===== src/rtl/hazard_ctrl_pkg.sv =====
// Shared pipeline package for the hazard controller: FSM state type, its
// encodings and the width of the optional performance counters.
package hazard_ctrl_pkg;

  typedef enum logic [1:0] {
    RUN      = 2'b00,
    MEM_WAIT = 2'b01,
    REDIRECT = 2'b10
  } state_t;

  localparam int PERF_W = 16;

endpackage


===== src/rtl/hazard_ctrl_detect.sv =====
// Load-use comparator: flags an ID instruction that reads the register a
// load in EX is about to write. Register 0 never creates a dependency.
module hazard_detect (
  input  logic [4:0] id_rs,
  input  logic [4:0] id_rt,
  input  logic       id_uses_rt,
  input  logic [4:0] ex_rt,
  input  logic       ex_mem_read,
  output logic       load_use
);

  assign load_use = ex_mem_read && (ex_rt != 5'd0) &&
                    ((ex_rt == id_rs) || (id_uses_rt && (ex_rt == id_rt)));

endmodule


===== src/rtl/hazard_ctrl.sv =====
// Pipeline hazard controller: stall/flush/hold FSM with a pending-branch flag.
// Define HAZARD_PERF_EN to add saturating Stall_Count and Flush_Count outputs.
module hazard_ctrl
  import hazard_ctrl_pkg::*;
(
  input  logic              clk,
  input  logic              reset,
  input  logic [4:0]        ID_Rs,
  input  logic [4:0]        ID_Rt,
  input  logic              ID_UsesRt,
  input  logic              ID_Jump,
  input  logic [4:0]        EX_Rt,
  input  logic              EX_MemRead,
  input  logic              MEM_BranchTaken,
  input  logic              DMEM_Busy,
  output logic              PC_Write,
  output logic              IFID_Write,
  output logic              IFID_FLUSH,
  output logic              IDEX_FLUSH,
  output logic              EXMEM_FLUSH,
  output logic              Pipe_Hold,
  output logic [1:0]        Ctrl_State
`ifdef HAZARD_PERF_EN
  ,
  output logic [PERF_W-1:0] Stall_Count,
  output logic [PERF_W-1:0] Flush_Count
`endif
);

  state_t state, next_state;
  logic   pending, next_pending;
  logic   load_use;

  hazard_detect u_detect (
    .id_rs       (ID_Rs),
    .id_rt       (ID_Rt),
    .id_uses_rt  (ID_UsesRt),
    .ex_rt       (EX_Rt),
    .ex_mem_read (EX_MemRead),
    .load_use    (load_use)
  );

  always_ff @(posedge clk or negedge reset) begin
    if (!reset) begin
      state   <= RUN;
      pending <= 1'b0;
    end else begin
      state   <= next_state;
      pending <= next_pending;
    end
  end

  always_comb begin
    next_state   = RUN;
    next_pending = pending;
    case (state)
      RUN: begin
        if (DMEM_Busy) begin
          next_state   = MEM_WAIT;
          next_pending = MEM_BranchTaken;
        end else if (MEM_BranchTaken) begin
          next_state = REDIRECT;
        end
      end
      MEM_WAIT: begin
        if (DMEM_Busy) begin
          next_state   = MEM_WAIT;
          next_pending = pending | MEM_BranchTaken;
        end else begin
          next_state   = (pending || MEM_BranchTaken) ? REDIRECT : RUN;
          next_pending = 1'b0;
        end
      end
      REDIRECT: next_state = RUN;
      default: begin
        next_state   = RUN;
        next_pending = 1'b0;
      end
    endcase
  end

  // Outputs depend only on registered state and pipeline-flop inputs, so the
  // level-sensitive ID/EX flush never sees a combinational glitch.
  always_comb begin
    PC_Write    = 1'b1;
    IFID_Write  = 1'b1;
    IFID_FLUSH  = 1'b0;
    IDEX_FLUSH  = 1'b0;
    EXMEM_FLUSH = 1'b0;
    Pipe_Hold   = 1'b0;
    if (!reset) begin
      PC_Write    = 1'b0;
      IFID_Write  = 1'b0;
      IFID_FLUSH  = 1'b1;
      IDEX_FLUSH  = 1'b1;
      EXMEM_FLUSH = 1'b1;
    end else begin
      case (state)
        RUN: begin
          if (DMEM_Busy) begin
            PC_Write   = 1'b0;
            IFID_Write = 1'b0;
            Pipe_Hold  = 1'b1;
          end else if (MEM_BranchTaken) begin
            IFID_FLUSH  = 1'b1;
            IDEX_FLUSH  = 1'b1;
            EXMEM_FLUSH = 1'b1;
          end else if (load_use) begin
            PC_Write   = 1'b0;
            IFID_Write = 1'b0;
            IDEX_FLUSH = 1'b1;
          end else if (ID_Jump) begin
            IFID_FLUSH = 1'b1;
          end
        end
        MEM_WAIT: begin
          if (DMEM_Busy) begin
            PC_Write   = 1'b0;
            IFID_Write = 1'b0;
            Pipe_Hold  = 1'b1;
          end else if (pending || MEM_BranchTaken) begin
            IFID_FLUSH  = 1'b1;
            IDEX_FLUSH  = 1'b1;
            EXMEM_FLUSH = 1'b1;
          end
        end
        REDIRECT: IFID_FLUSH = 1'b1;
        default: ;
      endcase
    end
  end

  assign Ctrl_State = state;

`ifdef HAZARD_PERF_EN
  always_ff @(posedge clk or negedge reset) begin
    if (!reset) begin
      Stall_Count <= '0;
      Flush_Count <= '0;
    end else begin
      if (!PC_Write && (Stall_Count != {PERF_W{1'b1}}))
        Stall_Count <= Stall_Count + 1'b1;
      if ((IDEX_FLUSH || IFID_FLUSH) && (Flush_Count != {PERF_W{1'b1}}))
        Flush_Count <= Flush_Count + 1'b1;
    end
  end
`endif

endmodule


===== config.mk =====
export PLATFORM = ihp-sg13g2
export DESIGN_NAME = hazard_ctrl
export DESIGN_NICKNAME = d
export VERILOG_FILES = /design/src/rtl/hazard_ctrl_pkg.sv /design/src/rtl/hazard_ctrl_detect.sv /design/src/rtl/hazard_ctrl.sv
export SDC_FILE = /design/constraint.sdc
export NUM_CORES = 1
export LEC_CHECK = 0
export ABC_AREA = 1
export ABC_CLOCK_PERIOD_IN_PS = 1720
export BUFFER_PORTS_ARGS = -buffer_cell sg13g2_buf_2
export CAP_MARGIN = 10
export CORE_AREA = 22 22 85 88
export DETAILED_ROUTE_END_ITERATION = 10
export DIE_AREA = 0 0 107 110
export GPL_ROUTABILITY_DRIVEN = 0
export PLACE_DENSITY = 0.49
export SLEW_MARGIN = 30
export SYNTH_ARGS = -nofsm -noshare
export SYNTH_HDL_FRONTEND = slang
export SYNTH_SLANG_ARGS = --single-unit

===== constraint.sdc =====
create_clock -name clk -period 1.72 [get_ports clk]
set_input_delay 0.43 -clock clk [delete_from_list [all_inputs] [get_ports clk]]
set_output_delay 0.43 -clock clk [all_outputs]
set_load 0.02 [all_outputs]

===== ihp-sg13g2_excerpts/config.mk =====
# From ihp-sg13g2/config.mk (excerpt)
# A value set with ?= is a default, which the design's own settings replace.
export DONT_USE_CELLS += \
sg13g2_lgcp_1 \
sg13g2_sighold \
sg13g2_slgcp_1 \
sg13g2_dfrbp_2
export CORE_MARGIN ?= 17.5
export PLACE_DENSITY ?= 0.65
export MIN_ROUTING_LAYER    ?= Metal2
export MAX_ROUTING_LAYER    ?= Metal5

===== ihp-sg13g2_excerpts/tech.lef =====
# From ihp-sg13g2/lef/sg13g2_tech.lef (excerpt)
LAYER Metal2
  TYPE ROUTING ;
  DIRECTION VERTICAL ;
  PITCH 0.48 ;
  WIDTH 0.20 ;
END Metal2
LAYER Metal3
  TYPE ROUTING ;
  DIRECTION HORIZONTAL ;
  PITCH 0.42 ;
  WIDTH 0.20 ;
END Metal3
LAYER Metal4
  TYPE ROUTING ;
  DIRECTION VERTICAL ;
  PITCH 0.48 ;
  WIDTH 0.20 ;
END Metal4
LAYER Metal5
  TYPE ROUTING ;
  DIRECTION HORIZONTAL ;
  PITCH 0.42 ;
  WIDTH 0.20 ;
END Metal5
# From ihp-sg13g2/lef/sg13g2_stdcell.lef (excerpt)
SITE CoreSite
  CLASS CORE ;
  SIZE 0.48 BY 3.78 ;
END CoreSite

===== ihp-sg13g2_excerpts/setRC.tcl =====
# From ihp-sg13g2/setRC.tcl (excerpt)
# kohm/um and pF/um, for estimates until the routed wires are extracted.
set_layer_rc -layer Metal2 -resistance 2.53519E-03 -capacitance 1.69121E-04
set_layer_rc -layer Metal3 -resistance 1.54329E-03 -capacitance 1.82832E-04
set_layer_rc -layer Metal4 -resistance 6.31424E-04 -capacitance 1.66454E-04
set_layer_rc -layer Metal5 -resistance 6.84051E-04 -capacitance 8.57431E-05
set_wire_rc -signal -resistance 2.07259E-03 -capacitance 1.73072E-04
set_wire_rc -clock -resistance 2.48603E-03 -capacitance 1.44812E-04

===== ihp-sg13g2_excerpts/cells.lib =====
/* An excerpt, not the whole library; the values are those that the flow read. Cells: for some kinds
   of gate, the type with the most total area after synthesis of run 1. It also covers part of the
   worst setup path after layout of run 1. Some of that path's arcs have their delay table, in full.
   Other cells, attributes and tables are omitted. */
/* ihp-sg13g2/lib/sg13g2_stdcell_typ_1p20V_25C.lib */
library (sg13g2_stdcell_typ_1p20V_25C) {
  delay_model : table_lookup;
  capacitive_load_unit (1,pf);
  leakage_power_unit : "1pW";
  time_unit : "1ns";
  voltage_unit : "1V";
  nom_temperature : 25;
  nom_voltage : 1.2;
  operating_conditions (sg13g2_stdcell_typ_1p20V_25C) {
    process : 1;
    temperature : 25;
    voltage : 1.2;
  }
  lu_table_template (TIMING_DELAY_7x7ds1) {
    variable_1 : input_net_transition;
    variable_2 : total_output_net_capacitance;
  }
  cell (sg13g2_buf_2) {
    area : 9.072;
    pin (X) {
      direction : "output";
      function : "A";
      max_capacitance : 0.6;
      timing () {
        related_pin : "A";
        timing_sense : positive_unate;
        timing_type : combinational;
        cell_rise (TIMING_DELAY_7x7ds1) {
          index_1 ("0.0186, 0.0966, 0.174, 0.3294, 0.6408, 1.263, 2.5074");
          index_2 ("0.001, 0.0468, 0.078, 0.1296, 0.216, 0.36, 0.6");
          values ( \
            "0.0560683, 0.126202, 0.169967, 0.241918, 0.362315, 0.562233, 0.895548", \
            "0.0935084, 0.164723, 0.20844, 0.280341, 0.400506, 0.601202, 0.934418", \
            "0.117733, 0.190429, 0.234213, 0.306203, 0.42641, 0.626761, 0.960431", \
            "0.152792, 0.229717, 0.272788, 0.344359, 0.46425, 0.664215, 0.997503", \
            "0.200937, 0.287749, 0.330368, 0.401223, 0.520785, 0.719891, 1.05289", \
            "0.26609, 0.368462, 0.411913, 0.48229, 0.601108, 0.800279, 1.13212", \
            "0.354724, 0.48041, 0.528316, 0.600564, 0.719995, 0.917843, 1.24889" \
          );
        }
      }
    }
    pin (A) {
      direction : "input";
      capacitance : 0.00261926;
    }
  }
  cell (sg13g2_dfrbpq_1) {
    area : 48.9888;
    cell_leakage_power : 510.516;
    pin (Q) {
      direction : "output";
      function : "IQ";
      max_capacitance : 0.3;
    }
    pin (CLK) {
      direction : "input";
      capacitance : 0.00276968;
    }
    pin (D) {
      direction : "input";
      capacitance : 0.00141962;
    }
    pin (RESET_B) {
      direction : "input";
      capacitance : 0.00508666;
    }
    ff (IQ,IQN) {
      clear : "RESET_B'";
      clocked_on : "CLK";
      next_state : "D";
    }
  }
  cell (sg13g2_nand2_1) {
    area : 7.2576;
    cell_leakage_power : 81.2456;
    pin (Y) {
      direction : "output";
      function : "!(A*B)";
      max_capacitance : 0.3;
    }
    pin (A) {
      direction : "input";
      capacitance : 0.00288593;
    }
    pin (B) {
      direction : "input";
      capacitance : 0.00297812;
    }
  }
  cell (sg13g2_nor2_1) {
    area : 7.2576;
    cell_leakage_power : 82.9235;
    pin (Y) {
      direction : "output";
      function : "!(A+B)";
      max_capacitance : 0.3;
    }
    pin (A) {
      direction : "input";
      capacitance : 0.00304068;
    }
    pin (B) {
      direction : "input";
      capacitance : 0.00291906;
    }
  }
  cell (sg13g2_nor2b_1) {
    area : 9.072;
    pin (Y) {
      direction : "output";
      function : "!(A+!B_N)";
      max_capacitance : 0.3;
      timing () {
        related_pin : "A";
        timing_sense : negative_unate;
        timing_type : combinational;
        cell_fall (TIMING_DELAY_7x7ds1) {
          index_1 ("0.0186, 0.0966, 0.174, 0.3294, 0.6408, 1.263, 2.5074");
          index_2 ("0.001, 0.0234, 0.039, 0.0648, 0.108, 0.18, 0.3");
          values ( \
            "0.0218649, 0.0737125, 0.108211, 0.165156, 0.260477, 0.419347, 0.684112", \
            "0.0430792, 0.119788, 0.157283, 0.215415, 0.310776, 0.469645, 0.734273", \
            "0.0544813, 0.15415, 0.198173, 0.261727, 0.359744, 0.518857, 0.783385", \
            "0.0687593, 0.205549, 0.262289, 0.339516, 0.449647, 0.615229, 0.880707", \
            "0.0872191, 0.280762, 0.358065, 0.460062, 0.597672, 0.79008, 1.07372", \
            "0.108967, 0.384378, 0.495463, 0.635317, 0.822715, 1.06855, 1.40809", \
            "0.130693, 0.515384, 0.677396, 0.882971, 1.1426, 1.48354, 1.92662" \
          );
        }
      }
    }
    pin (A) {
      direction : "input";
      capacitance : 0.00292348;
    }
    pin (B_N) {
      direction : "input";
      capacitance : 0.00226593;
    }
  }
}

# Yosys cells after proc, flatten, opt, wreduce, memory -nomap -nowiden
# Cells that the tools add are included.
# op_classes
n_eq_ne	5
muxes	34
n_bitwise	2
reduce_logical	9
# op_table
op	n
1-bit two-way mux	24
5-bit == test	2
2-bit two-way mux	4
1-bit one-hot mux with 2 select lines	3
1-bit one-hot mux with 3 select lines	2
5-bit nonzero test	1
2-bit one-hot mux with 2 select lines	1
1-bit logical AND	3
2-bit by 1-bit == test with 1-bit output, second input constant	1
2-bit == test, second input constant	1
2-bit zero test	1
1-bit logical OR	2
2-bit != test, second input constant	1
2-bit AND reduction	1
2-bit OR reduction	1
1-bit inverter	1
1-bit bitwise OR	1
# totals
ff_bits	3
word_cells	52

# Logic depth before layout (Yosys ltp)
# Gate-level depths: netlist of run 1.
# depth
ltp_word	9
ltp_mapped	10
ltp_nobuf	9

# Modules after synthesis
# A second synthesis of run 1 with hierarchy kept.
# unflattened
hier_cells	70
hier_area_um2	743.9
# by_module_without_submodules
mod	instances	cells_per_inst	area_each_um2	seq_area_each_um2
hazard_ctrl	1	36	430.0	147.0
hazard_detect	1	34	313.9	0.0

# Least setup slack after synthesis of run 1
# No wires, ideal clock.
# synth_path
path_type	input-to-output
from	in EX_Rt[1]
to	out PC_Write
arrival_ps	1092
slack_ps	198
stages	6
path_cell_list	nor4_1 -> a21oi_1 -> nand3_1 -> nor2b_1 -> nor2b_1 -> buf_1
# synth_between
elab_chain_len	9
# synth_lines
item	line	text
from (decl)	hazard_ctrl.sv:12	input logic [4:0] EX_Rt,
5-bit == test	hazard_ctrl_detect.sv:13	((ex_rt == id_rs) || (id_uses_rt && (ex_rt == id_rt)));
1-bit logical AND	hazard_ctrl_detect.sv:13	
1-bit logical OR	hazard_ctrl_detect.sv:13	
1-bit logical AND (*)	hazard_ctrl_detect.sv:12	assign load_use = ex_mem_read && (ex_rt != 5'd0) &&
1-bit two-way mux (*) (3 in series)	-	
1-bit one-hot mux with 2 select lines (*)	-	
1-bit two-way mux (*)	-	
to (decl)	hazard_ctrl.sv:16	output logic PC_Write,
# Every way passes the cells marked *; elsewhere a longest branch is shown, timed or not.

# Final worst setup path of run 1
# layout_path
from	in EX_Rt[4]
to	out PC_Write
# layout_between
elab_chain_len	9
# layout_lines
item	line	text
5-bit == test	hazard_ctrl_detect.sv:13	
1-bit logical AND	hazard_ctrl_detect.sv:13	
1-bit logical OR	hazard_ctrl_detect.sv:13	
1-bit logical AND (*)	hazard_ctrl_detect.sv:12	
1-bit two-way mux (*)	hazard_ctrl.sv:108	end else if (load_use) begin
1-bit two-way mux (*)	hazard_ctrl.sv:104	end else if (MEM_BranchTaken) begin
1-bit two-way mux (*)	hazard_ctrl.sv:100	if (DMEM_Busy) begin
1-bit one-hot mux with 2 select lines (*)	hazard_ctrl.sv:98	case (state)
1-bit two-way mux (*)	hazard_ctrl.sv:91	if (!reset) begin
# Marks and branches as above.

# The excerpt's cells in the synthesized netlist of run 1
# synth_cells_by_type
cell_type	n	area_um2
dfrbpq_1	3	147.0
nand2_1	14	101.6
nor2_1	10	72.6
nor2b_1	2	18.1
other types (12)	34	319.3
all cells	63	658.6

# Cell delays on the worst setup path of the routed design of run 1
# Extracted parasitics: loads include the wires, and delays are computed at the effective capacitance, not at the whole load.
# layout_path_start
path_type	input-to-output
input_arrival_ns	0.4300
# layout_path_arcs
cell_type	arc	edge_in_out	input_wire_delay_ns	input_slew_ns	output_load_pF	arc_delay_ns
buf_2	A->X	rise->rise	0.0001	0.0001	0.0186	0.0739
xnor2_1	A->Y	rise->rise	0.0002	0.0471	0.0048	0.0957
nand2_1	B->Y	rise->fall	0.0000	0.0697	0.0062	0.0747
nor2b_2	A->Y	fall->rise	0.0001	0.0536	0.0047	0.0515
nand2_1	A->Y	rise->fall	0.0001	0.0433	0.0059	0.0593
nand2_2	B->Y	fall->rise	0.0000	0.0481	0.0078	0.0445
nand3_1	A->Y	rise->fall	0.0001	0.0339	0.0085	0.0954
nor2b_1	A->Y	fall->rise	0.0001	0.0939	0.0047	0.0812
nor2b_1	A->Y	rise->fall	0.0000	0.0688	0.0068	0.0530
buf_2	A->X	fall->fall	0.0001	0.0364	0.0235	0.0994
# layout_capture
arrival_ns	1.1597
required_ns	1.2900
slack_ns	0.1303

==> run summary, run 1 <==
Status = completed
Top cells by area, synth = dfrbpq_1, nand2_1, nor2_1
Hold path depth = 2
Endpoints failing setup = 0
Total Nets Final = 118
Synth-to-layout area growth = 45.5%
Final period util = 92.4%
Port buffer count = 29
Max transition margin = 93.4%
Cell taking the most area after synthesis = dfrbpq_1
WL/cell = 20.7 um
First-pass GRT wire length = 2.92 mm
TNS Setup = 0 ns
Delay-heaviest family, CP = simple AND/OR/NAND/NOR gates
Max IR drop VDD = 0.000702 V
Buffer depth of the longest clock path = 2
Crit path cell chain = buf_2 > xnor2_1 > nand2_1 > nor2b_2 > nand2_1 > nand2_2 > nand3_1 > nor2b_1 > nor2b_1 > buf_2
CP max FO = 3
Via count = 449
Fin. Hold Viols = 0
Unrepaired setup endpoints after global routing = no
Critical path launch point type = input port
Core box area = 4040 um2
Worst R2R Start = Ctrl_State[0]
CTS tree = built
Starting Density = 16.3%
Share of cells above drive strength 1 = 37.9%
Max Slew Vio Count = 0
HP Class = register to register
Post-synth top flop = dfrbpq_1
Critical Path End Type = output port
CTS Buf Count = 3
Setup ws final = 0.130 ns
Distinct cells, synth = 16
Number of max-cap violations = 0
Remaining Overflow, GRT = 0
Register area share after synthesis = 22.3%
Worst path slowest cell = xnor2_1
Pwr dens = 265 nW/um2
Post-detail-place hpwl = 1.80 mm
Antenna diodes = 0
Synth top cells by count = nand2_1, inv_1, nor2_1, xnor2_1, o21ai_1
Pre-CTS setup slack = 0.116 ns
Tap cells = 0
Max-fanout violation count = 0
Post-Syn Area = 659 um2
DR WL Metal3 = 931 um
Core Rows = 17
Detailed Routing Iterations Pass 1 = 4
DR WL Metal4 = 10 um
Synth Instances = 63
H-tree levels = 1
Leak pwr = 190 nW
Yosys top cell area share = 22.3%
Initial antenna violation count = 0
Kind of critical path = input port to output port
Clk root buf = buf_2
Most common cell in the synthesized netlist = nand2_1
DRC = 0
Minimum clock period = 1.59 ns
# fillers = 323
Die height = 110 um
Critical Path RT = 1.29 ns
Crit path DAT = 1.16 ns
F_max = 629 MHz
Crit path buf inv count = 2
Syn nets = 85
Flops & latches, synth = 3
Actual slew at the worst max-slew pin = 0.166 ns
GR Util All Layers = 2.41%
Largest net degree at the start of global routing = 6
Avg Inst Size Synth = 10.5 um2
Initial drt markers = 14
Yosys warns = 1
Antenna Violating Nets Remaining = 0
WHS Endpoint = pending
Number of vias per cell = 4.73
Biggest cell delay along the critical path = 0.10 ns
Die ar. = 11800 um2
Metal2 Wirelength = 1.02 mm
R2R Path End = Ctrl_State[1]
Post-CTS setup buffers = 0
Worst R2R Setup Slack = 0.99 ns
Hold_buf cts = 0
Clk pin slew, worst setup/hold paths = 0.03 ns
Die span in x = 107 um
Vias in the first global route = 493
Post_cts resized = 0
Final setup skew = 0.000300 ns
Post-Route WL = 1.96 mm
Clock Latency Late Sink = 0.13 ns
Worst Reg-to-Reg Cells = 4
# IOs = 30
CTS sink cnt = 3
Hold path start = pending
## flip-flops by register name, summed over array words and instances, names as in the netlist
signal and cells:
pending 1, Ctrl_State 2
## worst min-delay path, cell delays in order (launching register included)
cell      delay [ns]
dfrbpq_1        0.18
nand3_1         0.05
nand2_1         0.04
## final cells by class
class	count	area, um2	share of cell area [%]
clock buffers	3	27.2	2.84
repair buffers	29	263	27.5
flip-flops and latches	3	147	15.3
inverters	10	54.4	5.68
clock inverters	1	5.44	0.568
multi-input cells	49	461	48.1
## how the worst max path moves through the flow
stage	startpoint	to	slack, ns	cells past startpoint
final	EX_Rt[4]	PC_Write	0.13	10
after floorplan	EX_Rt[1]	PC_Write	0.20	6
after detailed placement	EX_Rt[4]	PC_Write	0.12	10
after global placement	EX_Rt[4]	PC_Write	0.13	10
after CTS	EX_Rt[4]	PC_Write	0.12	10
after global routing	EX_Rt[0]	PC_Write	0.007	10
## routing by layer
| layer | global-route usage [%] | share of wire (%) | up-vias |
|---|---|---|---|
| Metal5 | 0 | 0 | - |
| Metal1 | - | - | 260 |
| Metal3 | 3.95 | 47 | 4 |
| Metal4 | 0 | 0.51 | 0 |
| Metal2 | 5.88 | 52 | 185 |
## cells by family (layout without fill, tap and decap cells)
family | count (synthesis) | after routing | share of synthesized area [%]
compound gates | 7 | 7 | 10.5
flops | 3 | 3 | 22.3
buf+inv | 11 | 43 | 9.37
simple gates | 35 | 35 | 42.4
xor+xnor | 7 | 7 | 15.4
## where the power goes
| group | switching, W | total, W | internal, W |
|---|---|---|---|
| registers | 0.00000459 | 0.000109 | 0.000104 |
| clock network | 0.0000221 | 0.0000580 | 0.0000357 |
| logic | 0.0000453 | 0.0000867 | 0.0000414 |
## stage by stage
step	std cells	power, W	utilization [%]	hold slack, ns	area, um2
6_report	95	0.000254	23.7	0.302	958
5_1_grt	95	0.000270	23.7	0.346	958
4_1_cts	95	0.000256	23.4	0.300	947
3_5_place_dp	91	0.000197	22.6	0.292	914
3_3_place_gp	91	0.000196	22.6	0.296	914
2_1_floorplan	63	0.000156	-	0.278	659
## cells in the final DEF, fill, tap and decap left out, types with 2 or more instances in the layout
cell	Yosys	final
a21oi_1	2	2
buf_2	0	32
dfrbpq_1	3	3
inv_1	10	11
nand2_1	14	12
nand2_2	0	2
nand2b_1	3	3
nand3_1	3	3
nor2_1	10	9
nor2b_1	2	2
o21ai_1	4	4
xnor2_1	5	5
xor2_1	2	2
Power figures use the tool's default switching activity.
==> run 2: changes to the inputs <==
- BUFFER_PORTS_ARGS: -buffer_cell sg13g2_buf_2 -> not set
- DONT_BUFFER_PORTS: not set -> 1
- PLACE_DENSITY: 0.49 -> 0.4
==> run summary, run 2 (same netlist as run 1, synthesis figures left out) <==
Status = completed
Max-fanout violation count = 0
Die span in x = 107 um
Tap cells = 0
Psw = 0.0000609 W
Fin util = 17.1%
Pwr dens = 322 nW/um2
Clk root buf = buf_2
CTS tree = built
Crit path buf inv count = 1
Gate power share = 23.6%
Initial antenna violation count = 0
Die ar. = 11800 um2
Minimum clock period = 1.57 ns
Kind of critical path = input port to output port
Share of cells above drive strength 1 = 5.97%
HP Class = register to register
Number of vias per cell = 5.34
Crit path DAT = 1.14 ns
Delay-heaviest family, CP = simple AND/OR/NAND/NOR gates
Post_cts resized = 0
Crit path cell chain = xnor2_1 > nand2_1 > nor2_1 > nand2_1 > nand2_1 > nand3_1 > nor2b_1 > nor2b_1 > buf_1
CP max FO = 3
Most common cell after layout, fill and taps aside = nand2_1
Worst path slowest cell = buf_1
Unrepaired setup endpoints after global routing = no
Antenna Violating Nets Remaining = 0
Actual slew at the worst max-slew pin = 0.273 ns
Hold_buf cts = 0
TNS Setup = 0 ns
Critical Path RT = 1.29 ns
Initial drt markers = 25
Largest net degree at the start of global routing = 6
Sequential share of power = 50.4%
Total Nets Final = 90
Critical Path End Type = output port
Most frequent cells in the layout = nand2_1, inv_1, nor2_1
Max Slew Vio Count = 0
Die height = 110 um
H-tree levels = 1
Max IR drop VDD = 0.000415 V
Final setup skew = 0.00139 ns
Remaining Overflow, GRT = 0
Vias in the first global route = 378
First-pass GRT wire length = 2.47 mm
F_max = 637 MHz
Buffer depth of the longest clock path = 2
Max transition margin = 89.1%
Detailed Routing Iterations Pass 1 = 4
CTS sink cnt = 3
Clk pwr share = 25.9%
Biggest cell delay along the critical path = 0.16 ns
GR Util All Layers = 2.08%
DRC = 0
Port buffer count = 0
Fin. Hold Viols = 0
Starting Density = 16.3%
Post-CTS setup buffers = 0
CP most frequent cell = nand2_1
Int Power = 0.000161 W
CTS Buf Count = 3
Number of flip-flops under the largest register name = 2
Post-detail-place hpwl = 1.57 mm
Number of max-cap violations = 0
Leak pwr = 207 nW
Sw Ratio = 27.4%
Synth-to-layout area growth = 4.96%
Core box area = 4040 um2
# IOs = 30
Via count = 358
# fillers = 315
Core Rows = 17
Post-Route WL = 1.75 mm
Clk pin slew, worst setup/hold paths = 0.03 ns
Final period util = 91.3%
Endpoints failing setup = 0
Critical path launch point type = input port
Clock Latency Late Sink = 0.13 ns
WL/cell = 26.1 um
Antenna diodes = 0
[run 2: final timing paths]
check                                    from       endpoint  slack [ns]  cells past startpoint
worst max-delay path                 EX_Rt[4]       PC_Write        0.15                      9
worst min-delay path                  pending        pending        0.33                      2
worst max register to register  Ctrl_State[0]  Ctrl_State[1]        0.94                      4
worst min register to register        pending        pending        0.33                      2
max in group asynchronous               reset  Ctrl_State[0]        1.31                      0
min in group asynchronous               reset        pending        0.39                      0
[run 2: metrics by stage]
step                total power [W]  instance area [um2]  instances  setup WS (ns)  hold slack, ns
global route               0.000237                  691         67         0.0652           0.361
global placement           0.000167                  659         63          0.139           0.310
CTS                        0.000226                  691         67          0.139           0.332
finish                     0.000222                  691         67          0.150           0.330
floorplan                  0.000156                  659         63          0.198           0.278
detailed placement         0.000166                  659         63          0.140           0.317
[run 2: worst reg2reg max path: cells and delay by family, from the launching register on]
kind                   cells  stage delay (ns)
DFF                        1             0.26
and+or+nand+nor            2             0.22
buffers and inverters      1             0.09
AOI/OAI and AO/OA          1             0.06
[run 2: power by group through the flow]
| stage | Sequential, W | Combinational [W] | Clock, W |
|---|---|---|---|
| finish | 0.000112 | 0.0000526 | 0.0000577 |
| global route | 0.000113 | 0.0000594 | 0.0000650 |
| CTS | 0.000112 | 0.0000535 | 0.0000597 |
| detailed placement | 0.000113 | 0.0000530 | 0 |
| global placement | 0.000114 | 0.0000535 | 0 |
| floorplan | 0.000111 | 0.0000452 | 0 |
[run 2: final cells by class]
type	count	area [um2]	share of cell area, %
flip-flops and latches	3	147	21.3
clock buffers	3	27.2	3.94
repair buffers	1	7.26	1.05
clock inverters	1	5.44	0.787
inverters	10	54.4	7.87
multi-input cells	49	450	65.1
[run 2: metal layers]
| layer | track usage (%) | up-vias | wire length, um |
|---|---|---|---|
| Metal1 | - | 203 | - |
| Metal2 | 3.80 | 155 | 706 |
| Metal3 | 4.39 | 0 | 1040 |
| Metal4 | 0 | 0 | 0 |
| Metal5 | 0 | - | 0 |
==> run 3: changes to the inputs <==
- PLACE_DENSITY: 0.4 -> 0.36
==> run summary, run 3 (same netlist as run 1, synthesis figures left out) <==
Vias in the first global route = 423
Share of cells above drive strength 1 = 5.97%
CP max FO = 3
Most common cell after layout, fill and taps aside = nand2_1
Final setup skew = 0.00180 ns
Most frequent cells in the layout = nand2_1, inv_1, nor2_1
Max Slew Vio Count = 0
CTS Buf Count = 3
Crit path DAT = 1.12 ns
Crit path cell chain = xnor2_1 > nand2_1 > nor2_1 > nand2_1 > nand2_1 > nand3_1 > nor2b_1 > nor2b_1 > buf_1
Critical Path End Type = output port
Max transition margin = 88.8%
Via count = 366
GR Util Metal2 = 5.31%
Largest net degree at the start of global routing = 6
GR Util All Layers = 2.26%
Buffer depth of the longest clock path = 2
Hold_buf cts = 0
Actual slew at the worst max-slew pin = 0.280 ns
Tap cells = 0
Critical Path RT = 1.29 ns
Hold path start = pending
Fin. Hold Viols = 0
Clk pin slew, worst setup/hold paths = 0.03 ns
Initial drt markers = 17
Critical path launch point type = input port
Kind of critical path = input port to output port
Unrepaired setup endpoints after global routing = no
Die span in x = 107 um
Total Nets Final = 90
Post-detail-place hpwl = 1.66 mm
Clk root buf = buf_2
Leak pwr = 205 nW
HP Class = register to register
Core Rows = 17
Number of max-cap violations = 0
Final period util = 90.3%
Remaining Overflow, GRT = 0
Crit. Startpoint = EX_Rt[4]
Clock Latency Late Sink = 0.13 ns
Metal3 Use GR = 3.89%
Initial antenna violation count = 0
Pwr dens = 323 nW/um2
DRC = 0
Status = completed
WL/cell = 27.0 um
Antenna diodes = 0
# IOs = 30
Post-Route WL = 1.81 mm
Post_cts resized = 0
Port buffer count = 0
CP most frequent cell = nand2_1
Gr busiest metal = Metal2
Starting Density = 16.3%
Max IR drop VDD = 0.000564 V
Die height = 110 um
Endpoints failing setup = 0
H-tree levels = 1
Core box area = 4040 um2
Post-CTS setup buffers = 0
Number of vias per cell = 5.46
Worst hold margin = 0.326 ns
First-pass GRT wire length = 2.77 mm
F_max = 644 MHz
Minimum clock period = 1.55 ns
TNS Setup = 0 ns
CTS sink cnt = 3
Crit path buf inv count = 1
Metal4 Usage GRT = 0%
Delay-heaviest family, CP = simple AND/OR/NAND/NOR gates
Biggest cell delay along the critical path = 0.16 ns
CTS tree = built
Worst path slowest cell = buf_1
Max-fanout violation count = 0
Detailed Routing Iterations Pass 1 = 2
Worst R2R Start = Ctrl_State[0]
Antenna Violating Nets Remaining = 0
Number of flip-flops under the largest register name = 2
Die ar. = 11800 um2
Synth-to-layout area growth = 4.96%
## run 3: final cells by class
| cell class | instances | area (um2) |
|---|---|---|
| Clock buffer | 3 | 27.2 |
| Clock inverter | 1 | 5.44 |
| Fill cell | 319 | 3350 |
| Inverter | 10 | 54.4 |
| Multi-Input combinational cell | 49 | 450 |
| Sequential cell | 3 | 147 |
| Timing Repair Buffer | 1 | 7.26 |
## run 3: stage by stage
step	utilization, %	area (um2)	power, W	cells	worst slack [ns]
after floorplan	-	659	0.000156	63	0.198
after global placement	16.3	659	0.000168	63	0.153
after detailed placement	16.3	659	0.000167	63	0.158
after CTS	17.1	691	0.000227	67	0.154
after global routing	17.1	691	0.000238	67	0.0482
final	17.1	691	0.000223	67	0.167
## run 3: worst paths after layout
kind / end / slack (ns) / cells past startpoint
max in group asynchronous: Ctrl_State[0] / 1.31 / 0
max reg2reg: Ctrl_State[1] / 0.94 / 4
min reg2reg: pending / 0.33 / 2
max: PC_Write / 0.17 / 9
min in group asynchronous: pending / 0.39 / 0
min: pending / 0.33 / 2
## run 3: routing by layer
layer	up-vias	routed length, um
Metal1	203	-
Metal2	161	893
Metal3	2	911
Metal4	0	4
Metal5	-	0
## run 3: worst min-delay path, stage by stage (launching register included)
cell and delay, ns:
dfrbpq_1 0.18, nand3_1 0.05, nand2_1 0.05
## run 3: report_power, final
| group | switching (W) | internal (W) |
|---|---|---|
| sequential | 0.00000812 | 0.000104 |
| combinational | 0.0000316 | 0.0000213 |
| clock | 0.0000222 | 0.0000357 |
